$ cat src/rtl/intc_vector_fetcher.sv
// intc_vector_fetcher: AXI-Lite master that initialises the interrupt controller, then fetches, presents and acknowledges vectors
module intc_vector_fetcher #(
  parameter logic [31:0] BASE_ADDR = 32'h0,
  parameter int NUM_INTR = 8,
  parameter logic [31:0] IER_INIT = 32'hFF,
  parameter int VEC_W = (NUM_INTR > 1) ? $clog2(NUM_INTR) : 1
) (
  input  logic             aclk,
  input  logic             aresetn,
  input  logic             irq_i,
  output logic [31:0]      m_aw_addr,
  output logic             m_aw_valid,
  input  logic             m_aw_ready,
  output logic [31:0]      m_w_data,
  output logic [3:0]       m_w_strb,
  output logic             m_w_valid,
  input  logic             m_w_ready,
  input  logic [1:0]       m_b_resp,
  input  logic             m_b_valid,
  output logic             m_b_ready,
  output logic [31:0]      m_ar_addr,
  output logic             m_ar_valid,
  input  logic             m_ar_ready,
  input  logic [31:0]      m_r_data,
  input  logic [1:0]       m_r_resp,
  input  logic             m_r_valid,
  output logic             m_r_ready,
  output logic [VEC_W-1:0] vec_o,
  output logic             vec_valid_o,
  input  logic             vec_ready_i,
  output logic             init_done_o,
  output logic             err_o
);
  localparam logic [2:0] INIT_MER = 3'd0, WR_AW = 3'd1, WR_B = 3'd2, IDLE = 3'd3,
                         RD_AR = 3'd4, RD_R = 3'd5, PRESENT = 3'd6;
  logic [2:0] state;
  logic       wr_mer;
  assign m_w_strb = 4'hF;
  always_ff @(posedge aclk)
    if (!aresetn) begin
      state       <= INIT_MER;
      wr_mer      <= 1'b0;
      m_aw_addr   <= '0;
      m_aw_valid  <= 1'b0;
      m_w_data    <= '0;
      m_w_valid   <= 1'b0;
      m_b_ready   <= 1'b0;
      m_ar_addr   <= '0;
      m_ar_valid  <= 1'b0;
      m_r_ready   <= 1'b0;
      vec_o       <= '0;
      vec_valid_o <= 1'b0;
      init_done_o <= 1'b0;
      err_o       <= 1'b0;
    end else begin
      err_o <= 1'b0;
      case (state)
        INIT_MER: begin
          m_aw_addr  <= BASE_ADDR + 32'h1C;
          m_w_data   <= 32'h3;
          m_aw_valid <= 1'b1;
          m_w_valid  <= 1'b1;
          wr_mer     <= 1'b1;
          state      <= WR_AW;
        end
        WR_AW: begin
          if (m_aw_ready) m_aw_valid <= 1'b0;
          if (m_w_ready) m_w_valid <= 1'b0;
          if ((!m_aw_valid || m_aw_ready) && (!m_w_valid || m_w_ready)) begin
            m_b_ready <= 1'b1;
            state     <= WR_B;
          end
        end
        WR_B: if (m_b_valid) begin
          m_b_ready <= 1'b0;
          err_o     <= |m_b_resp;
          // A bad response never stalls init: the IER write and init_done follow regardless
          if (wr_mer) begin
            m_aw_addr  <= BASE_ADDR + 32'h08;
            m_w_data   <= IER_INIT;
            m_aw_valid <= 1'b1;
            m_w_valid  <= 1'b1;
            wr_mer     <= 1'b0;
            state      <= WR_AW;
          end else begin
            init_done_o <= 1'b1;
            state       <= IDLE;
          end
        end
        IDLE: if (irq_i) begin
          m_ar_addr  <= BASE_ADDR + 32'h18;
          m_ar_valid <= 1'b1;
          state      <= RD_AR;
        end
        RD_AR: if (m_ar_ready) begin
          m_ar_valid <= 1'b0;
          m_r_ready  <= 1'b1;
          state      <= RD_R;
        end
        RD_R: if (m_r_valid) begin
          m_r_ready <= 1'b0;
          if (|m_r_resp || (m_r_data != 32'hFFFF_FFFF && m_r_data >= 32'(NUM_INTR))) begin
            err_o <= 1'b1;
            state <= IDLE;
          end else if (m_r_data == 32'hFFFF_FFFF) begin
            state <= IDLE;
          end else begin
            vec_o       <= m_r_data[VEC_W-1:0];
            vec_valid_o <= 1'b1;
            state       <= PRESENT;
          end
        end
        PRESENT: if (vec_ready_i) begin
          vec_valid_o <= 1'b0;
          m_aw_addr   <= BASE_ADDR + 32'h0C;
          m_w_data    <= 32'd1 << vec_o;
          m_aw_valid  <= 1'b1;
          m_w_valid   <= 1'b1;
          state       <= WR_AW;
        end
        default: state <= INIT_MER;
      endcase
    end
endmodule

$ cat config.mk
export PLATFORM = asap7
export DESIGN_NAME = intc_vector_fetcher
export DESIGN_NICKNAME = d
export VERILOG_FILES = /design/src/rtl/intc_vector_fetcher.sv
export SDC_FILE = /design/constraint.sdc
export NUM_CORES = 1
export LEC_CHECK = 0
export ABC_AREA = 1
export BUFFER_PORTS_ARGS = -buffer_cell BUFx2_ASAP7_75t_R
export CAP_MARGIN = 30
export CORE_MARGIN = 1
export CORE_UTILIZATION = 34
export CORNER = BC
export CTS_CLUSTER_SIZE = 10
export DETAILED_ROUTE_END_ITERATION = 12
export PLACE_DENSITY_LB_ADDON = 0.15
export SYNTH_ARGS = -nofsm -noshare
export SYNTH_HDL_FRONTEND = slang
export SYNTH_SLANG_ARGS = --single-unit
$ cat constraint.sdc
# times in ps, capacitances in fF
create_clock -name aclk -period 365 [get_ports aclk]
set_clock_uncertainty 5 [all_clocks]
set_input_delay 73 -clock aclk [delete_from_list [all_inputs] [get_ports aclk]]
set_output_delay 73 -clock aclk [all_outputs]
set_load 1 [all_outputs]
-- Word-level counts from Yosys, hierarchy flattened
Index checks and enable logic that the tools add are counted.
- bits in registers: 80
- input bits: 45
- magnitude comparators: 1
- eq/ne operators: 19
- shifts and indexed selects: 1
- multiplexer cells: 44
- bitwise gates (word level): 3
- reduce and logical (&&, ||, !) cells: 29
- operator list (operator ; number):
    $mux W32 ; 6
    $pmux W32 S3 ; 2
    $eq A32 B32 Y1 const B ; 1
    $ge A32 B4 Y1 const B ; 1
    $ne A32 B32 Y1 const B ; 1
    $shl A1 B3 Y32 const A ; 1
    $mux W3 ; 8
    $ne A2 B2 Y1 const B ; 11
    $pmux W3 S7 ; 1
    $mux W1 ; 18
    $reduce_and A5 Y1 ; 3
    $pmux W1 S2 ; 6
    $reduce_and A3 Y1 ; 4
    $reduce_bool A2 Y1 ; 5
    $eq A3 B3 Y1 const B ; 3
    $pmux W1 S4 ; 2
    $reduce_and A4 Y1 ; 2
    $eq A3 B2 Y1 const B ; 2
    $reduce_and A6 Y1 ; 1
    $reduce_and A2 Y1 ; 2
    $reduce_bool A4 Y1 ; 1
    $reduce_or A2 Y1 ; 2
    $eq A3 B1 Y1 const B ; 1
    $logic_not A3 Y1 ; 1
    other kinds (6) ; 12

-- Depth between registers and ports, before layout
Gate-level depths: netlist of the first run.
- depth after elaboration: 6
- depth in mapped cells: 9

-- Worst setup path after synthesis of the first run
OpenSTA, ideal clock, no wires.
- path kind: input to register
- from: input m_r_data[8]
- to: register vec_o[0]
- library setup time: 11.5 ps
- arrival: 196.2 ps
- setup slack: 152.2 ps
- cell stages on the path: 9
- buffers on the path: 0
- path through: NOR2x1 > NAND2x1 > NOR2x1 > NAND2x1 > NOR2x1 > NAND3x1 > NOR2x1 > NAND2x1 > AOI21x1
- cells in the longest elaborated chain, start to end: 5
- elaborated cells on any way between the ends: 8
- those cells by class: 1 x order compare; 2 x eq/ne; 2 x bitwise; 3 x reduce/logical
- ends and longest elaborated chain (what ; RTL line ; RTL):
    start, declared ; 24 ; input logic [31:0] m_r_data,
    $ge A32 B4 Y1 or $ne A32 B32 Y1 (tied branches) ; 102 ; if (|m_r_resp || (m_r_data != 32'hFFFF_FFFF && m_r_data >= 32'(NUM_INTR))) begin
    $logic_and A1 B1 Y1 ; 102 ;
    $logic_or A1 B1 Y1 ; 102 ;
    $not A1 Y1 (no line) ; -- ;
    $reduce_and A4 Y1 (no line) (*) ; -- ;
    end signal, assigned ; 108 ; vec_o <= m_r_data[VEC_W-1:0];
    end, declared ; 28 ; output logic [VEC_W-1:0] vec_o,
Mark *: on every way between the ends. The rest lies on a longest branch, timed or not.
A chain may end at the register's enable or synchronous reset.

-- Final worst setup path of the first run
- from: register state[1]
- to: register m_aw_addr[4]
- cells in the longest elaborated chain, start to end: 3
- elaborated cells on any way between the ends: 9
- those cells by class: 5 x eq/ne; 1 x mux; 3 x reduce/logical
- ends and longest elaborated chain (what ; RTL line ; RTL):
    start, declared ; 36 ; logic [2:0] state;
    start signal, assigned ; 41 ; state <= INIT_MER;
    start signal, assigned ; 64 ; state <= WR_AW;
    start signal, assigned ; 71 ; state <= WR_B;
    $eq A3 B2 Y1, or another cell as far along ; 57 ; case (state)
    $ne A2 B2 Y1 (no line) or $reduce_bool A3 Y1 (tied branches) ; -- ;
    $reduce_and A4 Y1 (no line) ; -- ;
    end signal, assigned ; 59 ; m_aw_addr <= BASE_ADDR + 32'h1C;
    end signal, assigned ; 79 ; m_aw_addr <= BASE_ADDR + 32'h08;
    end signal, assigned ; 115 ; m_aw_addr <= BASE_ADDR + 32'h0C;
    end, declared ; 11 ; output logic [31:0] m_aw_addr,
Parallel ways exist; a longest one is shown, timed or not.

==> metrics.log, run 1 <==
INFO  metric critPathRequiredTime = 390 ps
INFO  metric routed_via_density = 5.09
INFO  metric final.fill_count = 533
INFO  metric ir_drop = 5.23 mV
INFO  metric grt.overflow.total = 0
INFO  metric fp.dieW = 11.9 microns
INFO  metric pwr_per_cell_area = 16600 mW/mm^2
INFO  metric synth.yosys.seq_area_share = 23.9%
INFO  metric layout-drive-gt1-share = 25.3%
INFO  metric io_buffers = 68
INFO  metric synth_compound_gate_area_share = 17.4%
INFO  metric floorplan.die.height = 11.9 microns
INFO  metric synth-adder-area-share = 0%
INFO  metric timing.setup.tns = 0 ps
INFO  metric detail_route.wirelength = 647 microns
INFO  metric placed_cells = 460
INFO  metric clock_tree_from_tritoncts = done
INFO  metric synth_xor_area_share = 0%
INFO  metric timing.setup.critical_path_class = reg -> reg
INFO  metric worst_hold_path.endpoint = m_w_data[5]
INFO  metric globalplace.congestion = 0.534
INFO  metric top_library_cells_by_usage_in_the_layout_fill_and_taps_aside = 83 x TIELOx1, 71 x BUFx2, 45 x NAND2x1
INFO  metric cts.clk_slew.worst_paths = 38 ps
INFO  metric total_leakage_power = 0.0195 uW
INFO  metric r2r_start = state[1]
INFO  metric top_level_ports = 156
INFO  metric fp.coreArea = 95.0 sq um
INFO  metric final_core_util = 39.3%
INFO  metric synthSimpleGateAreaFrac = 31.6%
INFO  metric critical_path.reg2reg.endpoint = m_aw_addr[4]
INFO  metric clock_buffers_created_by_tritoncts = 3
INFO  metric r2r_cells = 8
INFO  metric power = 618 uW
INFO  metric final_cell_count_no_fill = 464
INFO  metric final_min_period_over_clock_period = 64.4%
INFO  metric max_stage_delay = 67 ps
INFO  metric std_cell_rows = 36
INFO  metric insertedDiodeCount = 0
INFO  metric whs = 42.3 ps
INFO  metric drt_pass1_iterations = 4
INFO  metric area.sequential = 7.87 sq um
INFO  metric grt_setup_unrepaired = no
INFO  metric initial_core_util = 34.7%
INFO  metric number_of_setup_buffers_added_after_cts = 0
INFO  metric grt_use_total = 5.42%
INFO  metric syn_avg_cell_area = 0.100 sq um
INFO  metric reg2reg_setup_slack = 130 ps
INFO  metric final-setup-viol-count = 0
INFO  metric timing.final.max_slew_violations = 0
INFO  metric timing.critical_path.slowest_stage_cell = DFFHQNx1
INFO  metric relSlewSlack = 62.1%
INFO  metric outcome = finished, final reports clean
INFO  metric min_path_cells = 2
INFO  metric num-nets-final = 438
INFO  metric first_global_vias = 2414
INFO  metric drcViolationCount = 0
INFO  metric multiInputGateArea = 16.2 sq um
INFO  metric yosys_warnings = 1
INFO  metric fmaxAchievable = 4.25 GHz
INFO  metric syn-instance-count = 330
INFO  metric avgRoutedWirePerCell = 1.39 microns
INFO  metric worstPathBufferInverterCount = 2
INFO  metric worst_slew_pin_slew = 121 ps
INFO  metric critical_path.top_delay_family = simple AND/OR/NAND/NOR gates
INFO  metric post-route-min-period = 235 ps
INFO  metric worstPathMaxFanout = 13
INFO  metric drv.max_cap_violation_count = 0
INFO  metric layout-area-overhead-vs-synth = 13.0%
INFO  metric cts_hold_buffers = 0
INFO  metric postSynthRegisterBits = 27
INFO  metric num_vias = 2361
INFO  metric clkLatencyLatePin = 39 ps
INFO  metric ant_nets = 0
INFO  metric grt_max_degree = 18
INFO  metric timing.hold.worst.class = reg -> reg
INFO  metric clock-root-buffer = BUFx2
INFO  metric report.final.hold_viol_count = 0
INFO  metric dieArea = 140 sq um
INFO  metric cts-htree-levels = 1
INFO  metric synth_comb_area_leader = simple AND/OR/NAND/NOR gates
INFO  metric worstSetupStartpointType = register
INFO  metric hold_start = m_w_data[5]
INFO  metric critical_path_arrival = 260 ps
INFO  metric path_cells = INVx2 -> AND3x2 -> NAND2x1 -> AND3x2 -> NAND2x2 -> INVx2 -> OA21x2 -> NOR2x1
INFO  metric grt_pass1_wl = 995 microns
INFO  metric cts_sinks = 27
INFO  metric place.detailed.hpwl = 563 microns
INFO  metric syn_area = 33.0 sq um
INFO  metric cts_buffer_depth = 2
INFO  metric critical_path.endpoint_type = register
INFO  metric detailedRoute.firstIterationViolations = 41
INFO  metric distinct_cell_type_count_after_synthesis = 24
INFO  metric resized_after_cts = 0
INFO  metric layout_commonest_cell = TIELOx1
[layer usage]
layer  part of all wire [%]  routed length, microns  vias up  track usage, %
M1                        -                       -      977               -
M2                       36                     235     1106            10.8
M3                       36                     235      197            8.98
M4                       15                      97       81            3.81
M5                       12                      78        0            3.61
M6                        0                       0        0               0
M7                        0                       0        -               0
[registers in the layout, indices dropped and copies added (netlist names)]
name and flops:
init_done_o 1, vec_valid_o 1, m_aw_addr 3, state 3, wr_mer 1, m_w_data 8
m_r_ready 1, m_aw_valid 1, m_w_valid 1, m_ar_addr 1, m_ar_valid 1, m_b_ready 1
err_o 1, vec_o 3
[layout make-up]
type,count,area share [%]
clock buffer,4,1.76
inverter,38,4.61
multi-input combinational,168,43.4
sequential,27,21.1
tap,72,5.63
tie,87,10.2
timing repair buffer,68,13.3
[worst max-delay path by stage]
| stage | startpoint | to | depth (start not counted) |
|---|---|---|---|
| floorplan | m_r_data[8] | vec_o[0] | 9 |
| global placement | m_r_data[8] | vec_o[1] | 10 |
| detailed placement | m_r_data[8] | vec_o[1] | 10 |
| CTS | state[1] | m_aw_addr[4] | 8 |
| global route | state[1] | m_aw_addr[4] | 8 |
| finish | state[1] | m_aw_addr[4] | 8 |
[Yosys cell counts]
cell      instances  share of area (%)
AND2x2           10                2.7
AND3x1            8                2.1
AND3x2            2               0.62
AO21x1           13                3.4
AOI21x1          20                7.1
AOI22x1           1               0.44
BUFx2            92                 20
BUFx6f            3                1.3
DFFHQNx1         27                 24
INVx1            34                4.5
INVx2             4               0.71
NAND2x1          45                 12
NAND2x2           1               0.44
NAND3x1           1               0.49
NOR2x1           37                9.8
NOR2x2            1               0.44
OA21x2            8                2.5
OAI21x1          10                3.5
OAI22x1           1               0.44
OR2x2             1               0.27
OR4x1             7                2.2
OR5x1             2               0.71
TIEHIx1           1               0.13
TIELOx1           1               0.13
[power breakdown]
part	switching, uW	leakage (uW)	internal (uW)
sequential	35.9	0.00436	181
clock	37.7	0.000587	48.0
combinational	181	0.0146	134
total	254	0.0195	363
[worst register-to-register path: cells and delay by family, from the launching register on]
kind / cells / stage delay [ps]
buf+inv: 2 / 40
simple gates: 5 / 94
compound gates: 1 / 20
flops: 1 / 67
[cells by family (layout without fill, tap and decap cells)]
kind of cell / count (synthesis) / count (layout)
buf+inv: 133 / 110
simple gates: 115 / 115
compound gates: 53 / 53
flops: 27 / 27
other cells: 2 / 87
[per-stage QoR]
| step | cell area (sq um) | worst slack [ps] |
|---|---|---|
| finish | 37.3 | 130 |
| global route | 37.3 | 121 |
| CTS | 37.3 | 131 |
| detailed placement | 36.6 | 127 |
| global placement | 36.6 | 128 |
| floorplan | 36.7 | 152 |
Power figures use the tool's default switching activity.
==> run 2: changes to the inputs <==
--- a/config.mk
+++ b/config.mk
@@ -5,7 +5,7 @@
 export SDC_FILE = /design/constraint.sdc
 export NUM_CORES = 1
 export LEC_CHECK = 0
-export ABC_AREA = 1
+export ABC_AREA = 0
 export BUFFER_PORTS_ARGS = -buffer_cell BUFx2_ASAP7_75t_R
 export CAP_MARGIN = 30
 export CORE_MARGIN = 1
==> constraint.sdc (replaced) <==
# times in ps, capacitances in fF
create_clock -name aclk -period 195 [get_ports aclk]
set_clock_uncertainty 5 [all_clocks]
set_input_delay 39 -clock aclk [delete_from_list [all_inputs] [get_ports aclk]]
set_output_delay 39 -clock aclk [all_outputs]
set_load 1 [all_outputs]
==> metrics.log, run 2 <==
INFO  metric outcome = finished, final reports clean
INFO  metric syn_avg_cell_area = 0.107 sq um
INFO  metric synthArstFlopShare = 0%
INFO  metric drt_pass1_iterations = 3
INFO  metric distinct_cell_type_count_after_synthesis = 33
INFO  metric cts_hold_buffers = 0
INFO  metric cts-htree-levels = 1
INFO  metric layout_commonest_cell = TIELOx1
INFO  metric final-setup-viol-count = 0
INFO  metric critPathRequiredTime = 220 ps
INFO  metric yosys_warnings = 1
INFO  metric grt.overflow.total = 0
INFO  metric m3WireLength = 259 microns
INFO  metric r2r_start = state[0]
INFO  metric final_core_util = 41.7%
INFO  metric resized_after_cts = 0
INFO  metric syn_area = 29.2 sq um
INFO  metric std_cell_rows = 34
INFO  metric post-route-min-period = 188 ps
INFO  metric clock-root-buffer = BUFx2
INFO  metric timing.setup.tns = 0 ps
INFO  metric worst_setup_path_startpoint = state[0]
INFO  metric globalplace.congestion = 0.549
INFO  metric path_cells = BUFx3 -> OR4x1 -> OR3x2 -> NAND2x1 -> OA211x2
INFO  metric timing.final.max_slew_violations = 0
INFO  metric layout-area-overhead-vs-synth = 21.2%
INFO  metric num_vias = 2341
INFO  metric netlist_top_cells_count = 93 x BUFx2, 30 x INVx1, 27 x DFFHQNx1
INFO  metric clkLatencyLatePin = 40 ps
INFO  metric worstPathMaxFanout = 8
INFO  metric pwr_per_cell_area = 28500 mW/mm^2
INFO  metric place.detailed.hpwl = 574 microns
INFO  metric synthDominantCellAreaShare = 27.0%
INFO  metric timing.setup.critical_path_class = reg -> reg
INFO  metric p_clk_share = 15.9%
INFO  metric worst_slew_pin_slew = 69.1 ps
INFO  metric syn-instance-count = 272
INFO  metric clock_buffers_created_by_tritoncts = 3
INFO  metric total_switching_power = 349 uW
INFO  metric floorplan.die.height = 11.3 microns
INFO  metric grt_max_degree = 20
INFO  metric fraction_of_power_consumed_by_sequential_logic = 34.6%
INFO  metric cts_buffer_depth = 2
INFO  metric top_library_cells_by_usage_in_the_layout_fill_and_taps_aside = 83 x TIELOx1, 71 x BUFx2, 30 x INVx1
INFO  metric timing.hold.worst.class = in -> reg
INFO  metric first_global_vias = 2372
INFO  metric critical_path.endpoint_type = register
INFO  metric grt_pass1_wl = 997 microns
INFO  metric placed_area = 34.7 sq um
INFO  metric postSynthRegisterBits = 27
INFO  metric num-nets-final = 399
INFO  metric io_buffers = 68
INFO  metric power.combinational.fraction = 49.5%
INFO  metric min_path_cells = 3
INFO  metric critical_path.reg2reg.endpoint = vec_o[0]
INFO  metric routed_via_density = 5.56
INFO  metric detailedRoute.firstIterationViolations = 36
INFO  metric ir_drop = 9.83 mV
INFO  metric worstSetupStartpointType = register
INFO  metric report.final.hold_viol_count = 0
INFO  metric critical_path_arrival = 213 ps
INFO  metric wl_m4 = 104 microns
INFO  metric ant_nets = 0
INFO  metric detail_route.wirelength = 668 microns
INFO  metric cts_sinks = 27
INFO  metric hold_start = m_w_ready
INFO  metric insertedDiodeCount = 0
INFO  metric fp.coreArea = 84.8 sq um
INFO  metric total_leakage_power = 0.0189 uW
INFO  metric yosys.cell_count.top_type = BUFx2
INFO  metric final_min_period_over_clock_period = 96.2%
INFO  metric grt_use_total = 6.04%
INFO  metric worst_hold_path.endpoint = m_w_valid
INFO  metric synthTopCellsByArea = DFFHQNx1 27%, BUFx2 23%, OA211x2 5.6%
INFO  metric wl_m2 = 227 microns
INFO  metric switching_share = 34.6%
INFO  metric number_of_setup_buffers_added_after_cts = 0
INFO  metric top_level_ports = 156
INFO  metric grt_setup_unrepaired = no
INFO  metric relSlewSlack = 78.4%
INFO  metric max_stage_delay = 52 ps
INFO  metric avgRoutedWirePerCell = 1.59 microns
INFO  metric final_design_area_no_fill = 35.4 sq um
INFO  metric final.fill_count = 502
INFO  metric r2r_cells = 5
INFO  metric ys.flop_type = DFFHQNx1
INFO  metric layout-drive-gt1-share = 35.1%
INFO  metric reg2reg_setup_slack = 7 ps
INFO  metric clock_tree_from_tritoncts = done
INFO  metric drcViolationCount = 0
INFO  metric synth.yosys.seq_area_share = 27.0%
INFO  metric synth.largest_area_cell = DFFHQNx1
INFO  metric dieArea = 127 sq um
INFO  metric initial_core_util = 34.4%
INFO  metric max_reg_flops = 8
INFO  metric fmaxAchievable = 5.33 GHz
INFO  metric internal_power = 659 uW
INFO  metric cts.clk_slew.worst_paths = 40 ps
INFO  metric timing.critical_path.slowest_stage_cell = DFFHQNx1
INFO  metric max_flop_register = m_w_data
INFO  metric drv.max_cap_violation_count = 0
INFO  metric fp.dieW = 11.3 microns
## run 2: cell count changes after synthesis, moves of 5 or more
cell | previous run | this run
OAI21x1 | 10 | 3
AO21x1 | 13 | 7
NOR2x1 | 37 | 4
AND4x1 | 0 | 7
AOI21x1 | 20 | 4
OR4x1 | 7 | 12
OR3x1 | 0 | 11
AND2x2 | 10 | 4
NAND2x1 | 45 | 5
OA211x2 | 0 | 14
## run 2: worst max-delay path, delay by kind of cell (launching register included)
kind	cells	cell delay [ps]
simple gates	3	76
flops	1	52
buf+inv	1	24
compound gates	1	20
## run 2: metal layers
metal	share of wire [%]	vias up	GRT usage [%]
M1	-	934	-
M5	12	0	3.72
M3	39	203	10.4
M7	0	-	0
M6	0	0	0
M2	34	1124	11.5
M4	16	80	4.55
## run 2: worst max path at each step
stage                           to  slack, ps  cells past startpoint
final                     vec_o[0]          7                      5
after global routing      vec_o[0]          4                      5
after CTS                 vec_o[0]          8                      5
after detailed placement  state[0]        -10                      6
after global placement    state[0]         -9                      6
after floorplan           state[0]        0.7                      6
## run 2: layout make-up
class                           count  area, sq um  area share (%)
Multi-Input combinational cell    115         12.8            36.1
Sequential cell                    27         7.87            22.2
Timing Repair Buffer               87         6.79            19.2
Tie cell                           87         3.81            10.8
Tap cell                           68         1.98            5.60
Inverter                           33         1.49            4.20
Clock buffer                        4        0.656            1.85
## run 2: cells by family (layout without fill, tap and decap cells)
group / Yosys count / count (layout) / share of synthesized area, %
other: 2 / 87 / 0.300
buffers and inverters: 128 / 124 / 28.9
AOI/OAI and AO/OA: 49 / 49 / 21.6
DFF: 27 / 27 / 27.0
and+or+nand+nor: 66 / 66 / 22.2
## run 2: power groups by stage
stage	clock [uW]	sequential, uW	combinational, uW
floorplan	0	357	380
global placement	0	358	500
detailed placement	0	358	500
CTS	164	350	501
global route	169	353	524
finish	160	349	498
## run 2: per-stage QoR
step	worst slack, ps	total power, uW	instances	hold slack [ps]
after floorplan	0.660	737	357	34.1
after global placement	-9.16	857	417	35.5
after detailed placement	-10.3	858	417	35.4
after CTS	8.35	1010	421	11.8
after global routing	4.11	1050	421	10.5
final	7.48	1010	421	11.6
==> run 3: changes to the inputs <==
--- a/config.mk
+++ b/config.mk
@@ -7,7 +7,7 @@
 export LEC_CHECK = 0
 export ABC_AREA = 0
 export BUFFER_PORTS_ARGS = -buffer_cell BUFx2_ASAP7_75t_R
-export CAP_MARGIN = 30
+export CAP_MARGIN = 20
 export CORE_MARGIN = 1
 export CORE_UTILIZATION = 34
 export CORNER = BC
==> constraint.sdc (replaced) <==
# times in ps, capacitances in fF
create_clock -name aclk -period 221 [get_ports aclk]
set_clock_uncertainty 5 [all_clocks]
set_input_delay 44.2 -clock aclk [delete_from_list [all_inputs] [get_ports aclk]]
set_output_delay 44.2 -clock aclk [all_outputs]
set_load 1 [all_outputs]
==> metrics.log, run 3 (same netlist as run 2, synthesis figures left out) <==
INFO  metric grt_use_total = 5.98%
INFO  metric drv.max_cap_violation_count = 0
INFO  metric max_flop_register = m_w_data
INFO  metric top_library_cells_by_usage_in_the_layout_fill_and_taps_aside = 83 x TIELOx1, 71 x BUFx2, 30 x INVx1
INFO  metric worst_slew_pin_slew = 59.9 ps
INFO  metric clock-root-buffer = BUFx2
INFO  metric floorplan.die.height = 11.3 microns
INFO  metric total_switching_power = 301 uW
INFO  metric final_design_area_no_fill = 34.2 sq um
INFO  metric outcome = finished, final reports clean
INFO  metric max_reg_flops = 8
INFO  metric grt_pass1_wl = 992 microns
INFO  metric clock_tree_from_tritoncts = done
INFO  metric num_vias = 2274
INFO  metric layout_commonest_cell = TIELOx1
INFO  metric placed_area = 33.5 sq um
INFO  metric ir_drop = 7.93 mV
INFO  metric total_leakage_power = 0.0176 uW
INFO  metric final.fill_count = 499
INFO  metric detail_route.wirelength = 659 microns
INFO  metric cts.clk_slew.worst_paths = 37 ps
INFO  metric top_level_ports = 156
INFO  metric internal_power = 551 uW
INFO  metric number_of_setup_buffers_added_after_cts = 0
INFO  metric p_clk_share = 16.7%
INFO  metric post-route-min-period = 190 ps
INFO  metric worstSetupStartpointType = register
INFO  metric grt.overflow.total = 0
INFO  metric place.detailed.hpwl = 565 microns
INFO  metric layout-drive-gt1-share = 32.8%
INFO  metric grt_max_degree = 21
INFO  metric initial_core_util = 34.4%
INFO  metric final_min_period_over_clock_period = 86.2%
INFO  metric power.combinational.fraction = 47.3%
INFO  metric critical_path.endpoint_type = register
INFO  metric detailedRoute.firstIterationViolations = 50
INFO  metric fraction_of_power_consumed_by_sequential_logic = 36.0%
INFO  metric std_cell_rows = 34
INFO  metric clock_buffers_created_by_tritoncts = 3
INFO  metric power = 851 uW
INFO  metric pwr_per_cell_area = 24900 mW/mm^2
INFO  metric relSlewSlack = 81.3%
INFO  metric switching_share = 35.3%
INFO  metric final_core_util = 40.3%
INFO  metric drcViolationCount = 0
INFO  metric globalplace.congestion = 0.553
INFO  metric timing.setup.tns = 0 ps
INFO  metric insertedDiodeCount = 0
INFO  metric resized_after_cts = 0
INFO  metric avgRoutedWirePerCell = 1.61 microns
INFO  metric cts-htree-levels = 1
INFO  metric fp.dieW = 11.3 microns
INFO  metric dieArea = 127 sq um
INFO  metric cts_hold_buffers = 0
INFO  metric cts_buffer_depth = 2
INFO  metric whs = 17.2 ps
INFO  metric io_buffers = 68
INFO  metric routed_via_density = 5.56
INFO  metric first_global_vias = 2304
INFO  metric cts_sinks = 27
INFO  metric drt_pass1_iterations = 3
INFO  metric grt_setup_unrepaired = no
INFO  metric fp.coreArea = 84.8 sq um
INFO  metric final-setup-viol-count = 0
INFO  metric num-nets-final = 387
INFO  metric timing.final.max_slew_violations = 0
INFO  metric ant_nets = 0
INFO  metric fmaxAchievable = 5.25 GHz
INFO  metric clkLatencyLatePin = 39 ps
INFO  metric timing.setup.critical_path_class = reg -> reg
INFO  metric critical_path_arrival = 218 ps
INFO  metric layout-area-overhead-vs-synth = 17.0%
INFO  metric timing.hold.worst.class = in -> reg
INFO  metric report.final.hold_viol_count = 0
INFO  metric worstPathMaxFanout = 9
INFO  metric critPathRequiredTime = 248 ps
==> run 3: power groups by stage <==
stage / Clock, uW / Combinational [uW] / Sequential, uW
after floorplan: 0 / 335 / 315
after global placement: 0 / 404 / 315
after detailed placement: 0 / 404 / 315
after CTS: 143 / 405 / 307
after global routing: 148 / 426 / 310
final: 142 / 403 / 306
==> run 3: critical path: stages (launching register included) <==
cell      delay [ps]
DFFHQNx1          56
BUFx3             26
OR4x1             29
OR3x2             34
NAND2x1           10
OA211x2           21
==> run 3: per-layer routing <==
layer	track usage, %	vias to the layer above	wire length, microns	part of all wire (%)
M1	-	910	-	-
M2	11.6	1091	222	34
M3	10.2	193	258	39
M4	4.68	80	105	16
M5	3.42	0	73	11
M6	0	0	0	0
M7	0	-	0	0
==> run 3: layout make-up <==
class / count / area (sq um) / share of cell area [%]
inverter: 33 / 1.49 / 4.35
multi-input combinational: 115 / 12.8 / 37.4
tap: 68 / 1.98 / 5.80
timing repair buffer: 75 / 5.57 / 16.3
clock buffer: 4 / 0.656 / 1.92
sequential: 27 / 7.87 / 23.0
tie: 87 / 3.81 / 11.1
==> run 3: worst paths after layout <==
check,from,to,slack (ps),cells past startpoint
hold / removal,m_r_data[0],vec_o[0],17,2
setup reg to reg,state[2],vec_o[1],31,5
hold reg to reg,m_aw_addr[4],m_aw_addr[4],37,1
setup / recovery,state[2],vec_o[1],31,5
==> run 3: per-stage QoR <==
stage,cells,setup slack [ps]
final,409,30.5
after global routing,409,24.1
after CTS,409,30.2
after detailed placement,405,10.3
after global placement,405,11.2
after floorplan,357,26.5
